## src/rtl/axi_lite_fifo_slave_pkg.sv

```systemverilog
`default_nettype none
// ============================================================================
//  Module      : axi_lite_fifo_slave_pkg
//  Description : Shared AXI-Lite definitions for the FIFO slave: response
//                codes, resp/prot types, register offsets and the register
//                select decode used by both the read and write paths.
//  Revision    : 1.0 - initial release
// ============================================================================
package axi_lite_fifo_slave_pkg;

    typedef logic [1:0] resp_t;
    typedef logic [2:0] prot_t;

    localparam resp_t RESP_OKAY   = 2'b00;
    localparam resp_t RESP_EXOKAY = 2'b01;
    localparam resp_t RESP_SLVERR = 2'b10;
    localparam resp_t RESP_DECERR = 2'b11;

    // Byte offsets of the register map.
    localparam logic [3:0] REG_DATA   = 4'h0;
    localparam logic [3:0] REG_STATUS = 4'h4;
    localparam logic [3:0] REG_CTRL   = 4'h8;

    typedef enum logic [1:0] {
        SEL_DATA   = 2'd0,
        SEL_STATUS = 2'd1,
        SEL_CTRL   = 2'd2,
        SEL_BAD    = 2'd3
    } reg_sel_e;

    // high_nz : any address bit above bit 3 is set
    // word_sel: address bits [3:2]; bits [1:0] never take part in decode
    function automatic reg_sel_e decode_reg(input logic       high_nz,
                                            input logic [1:0] word_sel);
        reg_sel_e   sel;
        logic [3:0] ofs;
        ofs = {word_sel, 2'b00};
        sel = SEL_BAD;
        if (!high_nz) begin
            if (ofs == REG_DATA) begin
                sel = SEL_DATA;
            end else if (ofs == REG_STATUS) begin
                sel = SEL_STATUS;
            end else if (ofs == REG_CTRL) begin
                sel = SEL_CTRL;
            end
        end
        decode_reg = sel;
    endfunction

endpackage : axi_lite_fifo_slave_pkg
`default_nettype wire

```

## src/rtl/axi_lite_fifo_slave_core.sv

```systemverilog
`default_nettype none
// ============================================================================
//  Module      : sync_fifo_core
//  Description : Single-clock FIFO storage with read/write pointers and an
//                occupancy counter. Flush has priority over push and pop.
//                push/pop requests are qualified internally against
//                full/empty, so a push while full only succeeds when a pop
//                completes on the same edge.
//  Ports       : clk, rst_n          - clock, async active-low reset
//                push, wdata         - write request and data
//                pop, rdata          - read request, head-of-queue data
//                flush               - empty the FIFO on this edge
//                full, empty, count  - current occupancy
//                count_next          - occupancy after this edge
//  Revision    : 1.0 - initial release
// ============================================================================
module sync_fifo_core #(
    parameter int WIDTH = 32,
    parameter int DEPTH = 16
) (
    input  logic                       clk,
    input  logic                       rst_n,
    input  logic                       push,
    input  logic [WIDTH-1:0]           wdata,
    input  logic                       pop,
    output logic [WIDTH-1:0]           rdata,
    input  logic                       flush,
    output logic                       full,
    output logic                       empty,
    output logic [$clog2(DEPTH+1)-1:0] count,
    output logic [$clog2(DEPTH+1)-1:0] count_next
);

    localparam int PW = $clog2(DEPTH);
    localparam int CW = $clog2(DEPTH + 1);

    typedef logic [PW-1:0] ptr_t;
    typedef logic [CW-1:0] cnt_t;

    logic [WIDTH-1:0] mem_q [DEPTH];
    ptr_t             wptr_q, wptr_d;
    ptr_t             rptr_q, rptr_d;
    cnt_t             count_q, count_d;
    logic             w_do_push;
    logic             w_do_pop;

    assign full  = (count_q == cnt_t'(DEPTH));
    assign empty = (count_q == '0);
    assign count = count_q;
    assign count_next = count_d;
    assign rdata = mem_q[rptr_q];

    // The pop is evaluated first, so a full FIFO still accepts a push on
    // the edge where its head leaves.
    assign w_do_pop  = pop & ~empty;
    assign w_do_push = push & (~full | w_do_pop);

    always_comb begin
        wptr_d  = wptr_q;
        rptr_d  = rptr_q;
        count_d = count_q;
        if (flush) begin
            wptr_d  = '0;
            rptr_d  = '0;
            count_d = '0;
        end else begin
            if (w_do_push) begin
                wptr_d = wptr_q + ptr_t'(1);
            end
            if (w_do_pop) begin
                rptr_d = rptr_q + ptr_t'(1);
            end
            count_d = count_q + cnt_t'(w_do_push) - cnt_t'(w_do_pop);
        end
    end

    always_ff @(posedge clk or negedge rst_n) begin
        if (!rst_n) begin
            wptr_q  <= '0;
            rptr_q  <= '0;
            count_q <= '0;
        end else begin
            wptr_q  <= wptr_d;
            rptr_q  <= rptr_d;
            count_q <= count_d;
        end
    end

    // Storage is not reset; a flushed write is dropped.
    always_ff @(posedge clk) begin
        if (w_do_push && !flush) begin
            mem_q[wptr_q] <= wdata;
        end
    end

endmodule : sync_fifo_core
`default_nettype wire

```

## src/rtl/axi_lite_fifo_slave.sv

```systemverilog
`default_nettype none
// ============================================================================
//  Module      : axi_lite_fifo_slave
//  Description : AXI-Lite slave exposing a FIFO through three registers:
//                  0x00 DATA   write = push, read = pop
//                  0x04 STATUS bit0 empty, bit1 full, bits[16+:CW] count
//                  0x08 CTRL   bit0 flush (write-only, reads 0)
//                Other addresses return DECERR. irq is high while the
//                occupancy is at or above THRESH.
//  Ports       : clk, rst_n                   - clock, async active-low reset
//                s_aw*, s_w*, s_b*            - AXI-Lite write channels
//                s_ar*, s_r*                  - AXI-Lite read channels
//                irq                          - registered level interrupt
//  Revision    : 1.0 - initial release
// ============================================================================
module axi_lite_fifo_slave
    import axi_lite_fifo_slave_pkg::*;
#(
    parameter int ADDR_WIDTH = 32,
    parameter int DATA_WIDTH = 32,
    parameter int DEPTH      = 16,
    parameter int THRESH     = DEPTH / 2
) (
    input  logic                    clk,
    input  logic                    rst_n,
    // write address
    input  logic [ADDR_WIDTH-1:0]   s_awaddr,
    input  prot_t                   s_awprot,
    input  logic                    s_awvalid,
    output logic                    s_awready,
    // write data
    input  logic [DATA_WIDTH-1:0]   s_wdata,
    input  logic [DATA_WIDTH/8-1:0] s_wstrb,
    input  logic                    s_wvalid,
    output logic                    s_wready,
    // write response
    output resp_t                   s_bresp,
    output logic                    s_bvalid,
    input  logic                    s_bready,
    // read address
    input  logic [ADDR_WIDTH-1:0]   s_araddr,
    input  prot_t                   s_arprot,
    input  logic                    s_arvalid,
    output logic                    s_arready,
    // read data
    output logic [DATA_WIDTH-1:0]   s_rdata,
    output resp_t                   s_rresp,
    output logic                    s_rvalid,
    input  logic                    s_rready,
    // interrupt
    output logic                    irq
);

    localparam int CW = $clog2(DEPTH + 1);

    typedef logic [DATA_WIDTH-1:0] data_t;
    typedef logic [CW-1:0]         count_t;

    localparam count_t THRESH_LVL = count_t'(THRESH);

    // run_q holds all readies low until the first edge after reset release.
    logic     run_q;
    logic     bvalid_q, bvalid_d;
    resp_t    bresp_q,  bresp_d;
    logic     rvalid_q, rvalid_d;
    resp_t    rresp_q,  rresp_d;
    data_t    rdata_q,  rdata_d;
    logic     irq_q,    irq_d;

    logic     w_wr_hs;
    logic     w_rd_hs;
    reg_sel_e w_wsel;
    reg_sel_e w_rsel;
    logic     w_push;
    logic     w_pop;
    logic     w_flush;
    logic     w_full;
    logic     w_empty;
    count_t   w_count;
    count_t   w_count_next;
    data_t    w_head;
    data_t    w_status;
    logic     w_unused;

    // ------------------------------------------------------------------
    // Handshakes and address decode
    // ------------------------------------------------------------------
    assign w_wr_hs   = run_q & s_awvalid & s_wvalid & ~bvalid_q;
    assign s_awready = w_wr_hs;
    assign s_wready  = w_wr_hs;

    assign s_arready = run_q & ~rvalid_q;
    assign w_rd_hs   = s_arready & s_arvalid;

    assign w_wsel = decode_reg(|s_awaddr[ADDR_WIDTH-1:4], s_awaddr[3:2]);
    assign w_rsel = decode_reg(|s_araddr[ADDR_WIDTH-1:4], s_araddr[3:2]);

    assign w_pop   = w_rd_hs & (w_rsel == SEL_DATA) & ~w_empty;
    assign w_flush = w_wr_hs & (w_wsel == SEL_CTRL) & s_wstrb[0] & s_wdata[0];
    assign w_push  = w_wr_hs & (w_wsel == SEL_DATA) & (~w_full | w_pop);

    // Protection bits, byte strobes (other than the flush byte) and the
    // byte offset within a word carry no meaning for this slave.
    assign w_unused = ^{s_awprot, s_arprot, s_wstrb, s_awaddr[1:0], s_araddr[1:0]};

    // ------------------------------------------------------------------
    // FIFO
    // ------------------------------------------------------------------
    sync_fifo_core #(
        .WIDTH (DATA_WIDTH),
        .DEPTH (DEPTH)
    ) u_core (
        .clk        (clk),
        .rst_n      (rst_n),
        .push       (w_push),
        .wdata      (s_wdata),
        .pop        (w_pop),
        .rdata      (w_head),
        .flush      (w_flush),
        .full       (w_full),
        .empty      (w_empty),
        .count      (w_count),
        .count_next (w_count_next)
    );

    always_comb begin
        w_status         = '0;
        w_status[0]      = w_empty;
        w_status[1]      = w_full;
        w_status[16 +: CW] = w_count;
    end

    // ------------------------------------------------------------------
    // Response next-state
    // ------------------------------------------------------------------
    always_comb begin
        bvalid_d = bvalid_q;
        bresp_d  = bresp_q;
        if (w_wr_hs) begin
            bvalid_d = 1'b1;
            unique case (w_wsel)
                SEL_DATA:   bresp_d = w_push ? RESP_OKAY : RESP_SLVERR;
                SEL_STATUS: bresp_d = RESP_SLVERR;
                SEL_CTRL:   bresp_d = RESP_OKAY;
                default:    bresp_d = RESP_DECERR;
            endcase
        end else if (s_bready) begin
            bvalid_d = 1'b0;
        end
    end

    always_comb begin
        rvalid_d = rvalid_q;
        rresp_d  = rresp_q;
        rdata_d  = rdata_q;
        if (w_rd_hs) begin
            rvalid_d = 1'b1;
            rdata_d  = '0;
            unique case (w_rsel)
                SEL_DATA: begin
                    if (w_empty) begin
                        rresp_d = RESP_SLVERR;
                    end else begin
                        rresp_d = RESP_OKAY;
                        rdata_d = w_head;
                    end
                end
                SEL_STATUS: begin
                    rresp_d = RESP_OKAY;
                    rdata_d = w_status;
                end
                SEL_CTRL: rresp_d = RESP_OKAY;
                default:  rresp_d = RESP_DECERR;
            endcase
        end else if (s_rready) begin
            rvalid_d = 1'b0;
        end
    end

    // irq follows the post-edge occupancy so it changes on the same edge
    // as count.
    assign irq_d = (w_count_next >= THRESH_LVL);

    always_ff @(posedge clk or negedge rst_n) begin
        if (!rst_n) begin
            run_q    <= 1'b0;
            bvalid_q <= 1'b0;
            bresp_q  <= RESP_OKAY;
            rvalid_q <= 1'b0;
            rresp_q  <= RESP_OKAY;
            rdata_q  <= '0;
            irq_q    <= 1'b0;
        end else begin
            run_q    <= 1'b1;
            bvalid_q <= bvalid_d;
            bresp_q  <= bresp_d;
            rvalid_q <= rvalid_d;
            rresp_q  <= rresp_d;
            rdata_q  <= rdata_d;
            irq_q    <= irq_d;
        end
    end

    assign s_bvalid = bvalid_q;
    assign s_bresp  = bresp_q;
    assign s_rvalid = rvalid_q;
    assign s_rresp  = rresp_q;
    assign s_rdata  = rdata_q;
    assign irq      = irq_q;

endmodule : axi_lite_fifo_slave
`default_nettype wire
```

## config.mk

```make
export PLATFORM = asap7
export DESIGN_NAME = axi_lite_fifo_slave
export DESIGN_NICKNAME = d
export VERILOG_FILES = /design/src/rtl/axi_lite_fifo_slave_pkg.sv /design/src/rtl/axi_lite_fifo_slave_core.sv /design/src/rtl/axi_lite_fifo_slave.sv
export SDC_FILE = /design/constraint.sdc
export NUM_CORES = 1
export LEC_CHECK = 0
export BUFFER_PORTS_ARGS = -buffer_cell BUFx2_ASAP7_75t_R
export CORE_MARGIN = 2
export CORE_UTILIZATION = 25
export CORNER = BC
export CTS_CLUSTER_DIAMETER = 20
export DETAILED_ROUTE_END_ITERATION = 7
export SLEW_MARGIN = 10
export SYNTH_ARGS = -nofsm -noshare
export SYNTH_HDL_FRONTEND = slang
export SYNTH_SLANG_ARGS = --single-unit
export TNS_END_PERCENT = 50
```

## constraint.sdc

```tcl
# times in ps, capacitances in fF
create_clock -name clk -period 400 [get_ports clk]
set_input_delay 60 -clock clk [delete_from_list [all_inputs] [get_ports clk]]
set_output_delay 60 -clock clk [all_outputs]
set_load 10 [all_outputs]
```

==> results_dict.tcl, run 1 <==
set metrics [dict create \
    async_reset_ff_share_pct 9.38 \
    synthCells 3027 \
    place_hpwl_um 5610 \
    tightest_slew_ps 223 \
    synth-main-ff-cell "DFFHQNx1" \
    p_int_mw 2.91 \
    wl_um 8890 \
    cp-end-kind "flip-flop" \
    grt-ovfl-total 0 \
    cts_setup_buffers 0 \
    die_w_um 43.5 \
    fmax_mhz 2910 \
    cts_resized 0 \
    period_share_pct 86.1 \
    n_antenna_cell 0 \
    synth_largest_area_cell "DFFHQNx1" \
    yosysMostFrequentCell "NAND2x1" \
    grt_pass1_wl_um 13100 \
    peakVddDrop_uv 4560 \
    die_y_um 43.5 \
    dieArea_um2 1890 \
    path_class "reg -> reg" \
    reg2reg_to "u_core.mem_q[1][26]$_DFFE_PP_" \
    hold_class "in -> async" \
    grt_pass1_vias 22034 \
    synth.distinct_cells 36 \
    cp_max_fo 22 \
    r2r-start "u_core.count[0]$_DFF_PN0_" \
    seq_area_um2 169 \
    io_buffers 141 \
    fin_tns_setup_ps 0 \
    seqPwrFrac_pct 54.6 \
    powerDensity_nw_per_um2 9050 \
    route.detailed.drc 0 \
    start_util_pct 25.3 \
    via_per_inst 7.56 \
    ys_top_cells_by_count "772 x NAND2x1, 534 x OA21x2, 512 x DFFHQNx1, 311 x INVx1, 259 x OA211x2" \
    n_fill_cell 6566 \
    ctsRootBufferMaster "BUFx8" \
    drt_iter0_markers 504 \
    clock_sinks 565 \
    synth_top_area_share_pct 38.3 \
    nets 3185 \
    setup_viol 0 \
    core_um2 1540 \
    finalClockSkew_ps 9.99 \
    status "complete, no violations" \
    clockBufferDepth 3 \
    yosysSeqAreaShare_pct 43.5 \
    ant_nets 0 \
    max_cap_violations 0 \
    rsz0062_at_grt "no" \
    synth.area.top_cells "DFFHQNx1 38%, NAND2x1 17%, OA21x2 14%" \
    switching_share_pct 22.0 \
    rrSetupSlack_ps 56 \
    avgSynthCellArea_um2 0.129 \
    ys_warn_count 1 \
    relSlewSlack_pct 30.2 \
    wl_per_cell_um 2.57 \
    cp.arrival_ps 412 \
    area_delta_synth_final_pct 6.00 \
    cts_inserted_buffers 28 \
    syn-cell-area_um2 390 \
    cts_tree "done" \
    p_leak_nw 304 \
    crit_required_ps 468 \
    clk_pin_slew_ps 15 \
    drive_gt1_share_pct 36.5 \
    clkPwrFrac_pct 43.2 \
    final_max_slew_viol_count 0 \
    insertion_delay_ps 80 \
    htree_levels 1 \
    cp-start-kind "flip-flop" \
    gp_congestion 0.540 \
    grtUsageTotal_pct 5.42 \
    vias 26110 \
    p_comb_share_pct 2.2 \
    worstRegToRegCells 8 \
    total_power_mw 3.74 \
    dr.pass1.iters 4 \
    multiInputGateArea_um2 185 \
    grt_max_degree 83 \
    post-route-min-period_ps 344 \
    hold_viol 0 \
    num_io_pins 155 \
    rows 145 \
    p_switching_mw 0.822 \
    synth.ff_latch_count 565 \
]
## final cells by class
type	instances	share of cell area (%)
tap	363	2.56
inverter	311	3.30
sequential	565	41.0
multi-input combinational	1890	44.7
timing repair buffer	221	4.75
tie	54	0.572
clock buffer	45	2.89
clock inverter	6	0.233
## power by group through the flow
stage / clock network (mW) / registers [mW] / logic [mW]
finish: 1.61 / 2.04 / 0.0824
global route: 1.69 / 2.04 / 0.0875
CTS: 1.63 / 2.04 / 0.0833
detailed placement: 0 / 2.12 / 0.0813
global placement: 0 / 2.12 / 0.0812
floorplan: 0 / 2.12 / 0.0402
## cells by family (layout without fill, tap and decap cells)
group | count (synthesis) | after routing | share of synthesized area [%]
DFF | 565 | 565 | 43.5
adders and majority gates | 1 | 1 | 0.0524
and+or+nand+nor | 1017 | 1017 | 23.1
other | 1 | 54 | 0.0112
AOI/OAI and AO/OA | 861 | 861 | 23.7
xor gates and xnor gates | 11 | 11 | 0.453
buffers and inverters | 571 | 583 | 9.21
## routing by layer
layer | wire (um) | track usage, % | vias up
M7 | 1 | 0.0116 | -
M6 | 0 | 0 | 2
M5 | 237 | 0.972 | 2
M4 | 738 | 1.08 | 135
M3 | 3970 | 10.2 | 1151
M2 | 3950 | 14.1 | 14805
M1 | - | - | 10015
## stage by stage
stage / setup WS [ps] / util (%) / hold WS, ps / area [um2] / instances
6_report: 55.8 / 26.8 / 6.12 / 413 / 3455
5_1_grt: 46.1 / 26.8 / 2.59 / 413 / 3455
4_1_cts: 57.2 / 26.8 / 0.853 / 413 / 3455
3_5_place_dp: 35.7 / 25.9 / 38.2 / 400 / 3397
3_3_place_gp: 36.6 / 25.9 / 38.0 / 400 / 3397
2_1_floorplan: 57.2 / - / 37.0 / 392 / 3080
## worst max-delay path: stages (launching register included)
cell and delay (ps):
DFFASRHQNx1 58, AND5x1 31, OR5x1 34, OR4x2 34, AO21x2 35, OR4x2 63, BUFx6f 32, NAND2x1 13
OA21x2 17
## worst max path at each step
stage | start | endpoint
global route | u_core.count[0]$_DFF_PN0_ | u_core.mem_q[1][29]$_DFFE_PP_
CTS | u_core.count[0]$_DFF_PN0_ | irq$_DFF_PN0_
detailed placement | s_araddr[9] | irq$_DFF_PN0_
floorplan | s_araddr[9] | irq$_DFF_PN0_
global placement | s_araddr[9] | irq$_DFF_PN0_
finish | u_core.count[0]$_DFF_PN0_ | u_core.mem_q[1][26]$_DFFE_PP_
## placed cells by master (no fill, tap or decap), types with 5 or more instances in the layout
cell type	count
BUFx16f	26
BUFx2	153
OA33x2	12
OR4x1	14
AO21x1	32
XNOR2x2	10
DFFASRHQNx1	53
AO22x1	7
DFFHQNx1	512
OR4x2	13
AND3x1	61
INVx1	309
OR5x1	8
NAND2x1	772
AO32x1	7
OA21x2	534
OR3x1	109
OAI21x1	5
TIEHIx1	54
BUFx6f	36
BUFx3	36
OA211x2	259
AND2x2	12
OR2x2	7
NOR2x1	10
## repair_timing
item | 4_1_cts | 5_1_grt
hold endpoints to repair | 16 | 0
setup endpoints to repair | 0 | 0
hold buffers | 7 | 0
## state kept, by name (all words and copies together), names as in the netlist, 2 cells and up
| register | count |
|---|---|
| u_core.count | 5 |
| s_rdata | 32 |
| u_core.mem_q | 512 |
| s_rresp | 2 |
| u_core.rptr_q | 4 |
| s_bresp | 2 |
| u_core.wptr_q | 4 |
(Power assumes the default switching activity.)
==> run 2: changes to the inputs <==
--- a/config.mk
+++ b/config.mk
@@ -5,12 +5,13 @@
 export SDC_FILE = /design/constraint.sdc
 export NUM_CORES = 1
 export LEC_CHECK = 0
-export BUFFER_PORTS_ARGS = -buffer_cell BUFx2_ASAP7_75t_R
+export BUFFER_PORTS_ARGS = -buffer_cell BUFx3_ASAP7_75t_R
 export CORE_MARGIN = 2
-export CORE_UTILIZATION = 25
+export CORE_UTILIZATION = 55
 export CORNER = BC
 export CTS_CLUSTER_DIAMETER = 20
 export DETAILED_ROUTE_END_ITERATION = 7
+export PLACE_DENSITY = 0.75
 export SLEW_MARGIN = 10
 export SYNTH_ARGS = -nofsm -noshare
 export SYNTH_HDL_FRONTEND = slang
==> results_dict.tcl, run 2 (synthesis gave the netlist of run 1 again) <==
set metrics [dict create \
    status "finished with violations" \
    violations "max-slew violations, negative setup slack" \
    rsz0062_at_grt "no" \
    final_cell_mix "772 x NAND2x1, 534 x OA21x2, 512 x DFFHQNx1, 310 x INVx1, 259 x OA211x2" \
    peakVddDrop_uv 6220 \
    ant_nets 0 \
    grt_pass1_wl_um 12800 \
    cp.arrival_ps 488 \
    drt-m2-wl_um 3240 \
    post-route-min-period_ps 415 \
    drive_gt1_share_pct 36.3 \
    clockBufferDepth 3 \
    period_share_pct 104 \
    holdWs_ps 3.94 \
    relSlewSlack_pct -28.2 \
    ctsRootBufferMaster "BUFx8" \
    cp_max_fo 116 \
    place_hpwl_um 5150 \
    cp-start-kind "flip-flop" \
    die_y_um 30.6 \
    wl_um 8450 \
    finalClockSkew_ps 10.1 \
    nets 3176 \
    n_fill_cell 3482 \
    powerDensity_nw_per_um2 9150 \
    fmax_mhz 2410 \
    cts_resized 0 \
    hp-start "s_wdata[4]" \
    grt-ovfl-total 0 \
    wl_m3_um 4130 \
    vias 26285 \
    dieArea_um2 937 \
    clock_sinks 565 \
    route.detailed.drc 0 \
    fin_tns_setup_ps -29.0 \
    gp_congestion 0.553 \
    grt_max_degree 142 \
    num_io_pins 155 \
    clk_pin_slew_ps 22 \
    cts_tree "done" \
    hold_viol 0 \
    cts_inserted_buffers 29 \
    hold_class "in -> reg" \
    fin_ws_ps -15.3 \
    drt_iter0_markers 608 \
    grtUsageTotal_pct 10.5 \
    cp-end-kind "flip-flop" \
    area_delta_synth_final_pct 5.28 \
    start_util_pct 56.1 \
    startpoint "u_core.rptr_q[1]$_DFFE_PN0P_" \
    wl_m4_um 855 \
    die_w_um 30.6 \
    setup_viol 4 \
    cts_setup_buffers 0 \
    core_um2 694 \
    htree_levels 1 \
    final_common_cell "NAND2x1" \
    top_register "u_core.mem_q" \
    dr.pass1.iters 4 \
    crit_required_ps 472 \
    r2r-start "u_core.rptr_q[1]$_DFFE_PN0P_" \
    final_max_slew_viol_count 60 \
    p_leak_nw 305 \
    insertion_delay_ps 82 \
    io_buffers 141 \
    rows 97 \
    largest_reg_flops 512 \
    via_per_inst 7.90 \
    path_class "reg -> reg" \
    wl_per_cell_um 2.54 \
    n_antenna_cell 0 \
    max_cap_violations 0 \
    grt_pass1_vias 23049 \
    tightest_slew_ps 410 \
]
==> run 2: path summary, 6_finish.rpt <==
path	endpoint	slack [ps]	cells after the start
max in group asynchronous	s_rdata[6]$_DFFE_PN0P_	349	2
min	u_core.mem_q[15][4]$_DFFE_PP_	4	2
max reg2reg	s_rdata[19]$_DFFE_PN0P_	-15	7
min reg2reg	s_bvalid$_DFFE_PN0P_	39	1
max	s_rdata[19]$_DFFE_PN0P_	-15	7
min in group asynchronous	irq$_DFF_PN0_	8	2
==> run 2: repair_timing <==
action | in CTS | in global routing
hold buffers | 11 | 0
hold endpoints to repair | 64 | 0
endpoints found under the setup margin | 0 | 0
==> run 2: worst max-delay path: stages (launching register included) <==
cell	delay, ps
DFFASRHQNx1	62
BUFx6f	32
OA211x2	103
OR3x1	22
AND3x1	14
OA21x2	18
AO21x1	16
AO22x1	18
==> run 2: metal layers <==
metal	track usage [%]	vias up
M7	0	-
M6	0	0
M5	1.82	2
M4	1.56	121
M3	21.7	1521
M2	25.6	14642
M1	-	9999
==> run 2: where the power goes <==
group / leakage (nW) / switching [mW] / internal (mW) / total [mW]
Sequential: 68.9 / 0.00115 / 2.04 / 2.04
Combinational: 224 / 0.0580 / 0.0318 / 0.0900
Clock: 12.5 / 0.766 / 0.857 / 1.62
Total: 305 / 0.825 / 2.93 / 3.75
==> run 2: metrics by stage <==
step | total power [mW] | instance area, um2 | util [%] | cells | setup slack [ps]
after floorplan | 2.16 | 392 | - | 3080 | 57.2
after global routing | 3.82 | 410 | 59.1 | 3328 | 26.4
after global placement | 2.21 | 396 | 57.1 | 3263 | 26.8
final | 3.75 | 410 | 59.1 | 3328 | -15.3
after CTS | 3.77 | 410 | 59.1 | 3328 | 41.1
after detailed placement | 2.21 | 396 | 57.1 | 3263 | 21.8
==> run 2: final cells by class <==
cell class | instances | area (um2) | area share, %
clock inverter | 12 | 1.24 | 0.302
multi-input combinational | 1890 | 185 | 45.0
sequential | 565 | 169 | 41.3
timing repair buffer | 211 | 20.2 | 4.93
clock buffer | 42 | 11.8 | 2.86
inverter | 311 | 13.6 | 3.32
tie | 54 | 2.36 | 0.576
tap | 243 | 7.09 | 1.73
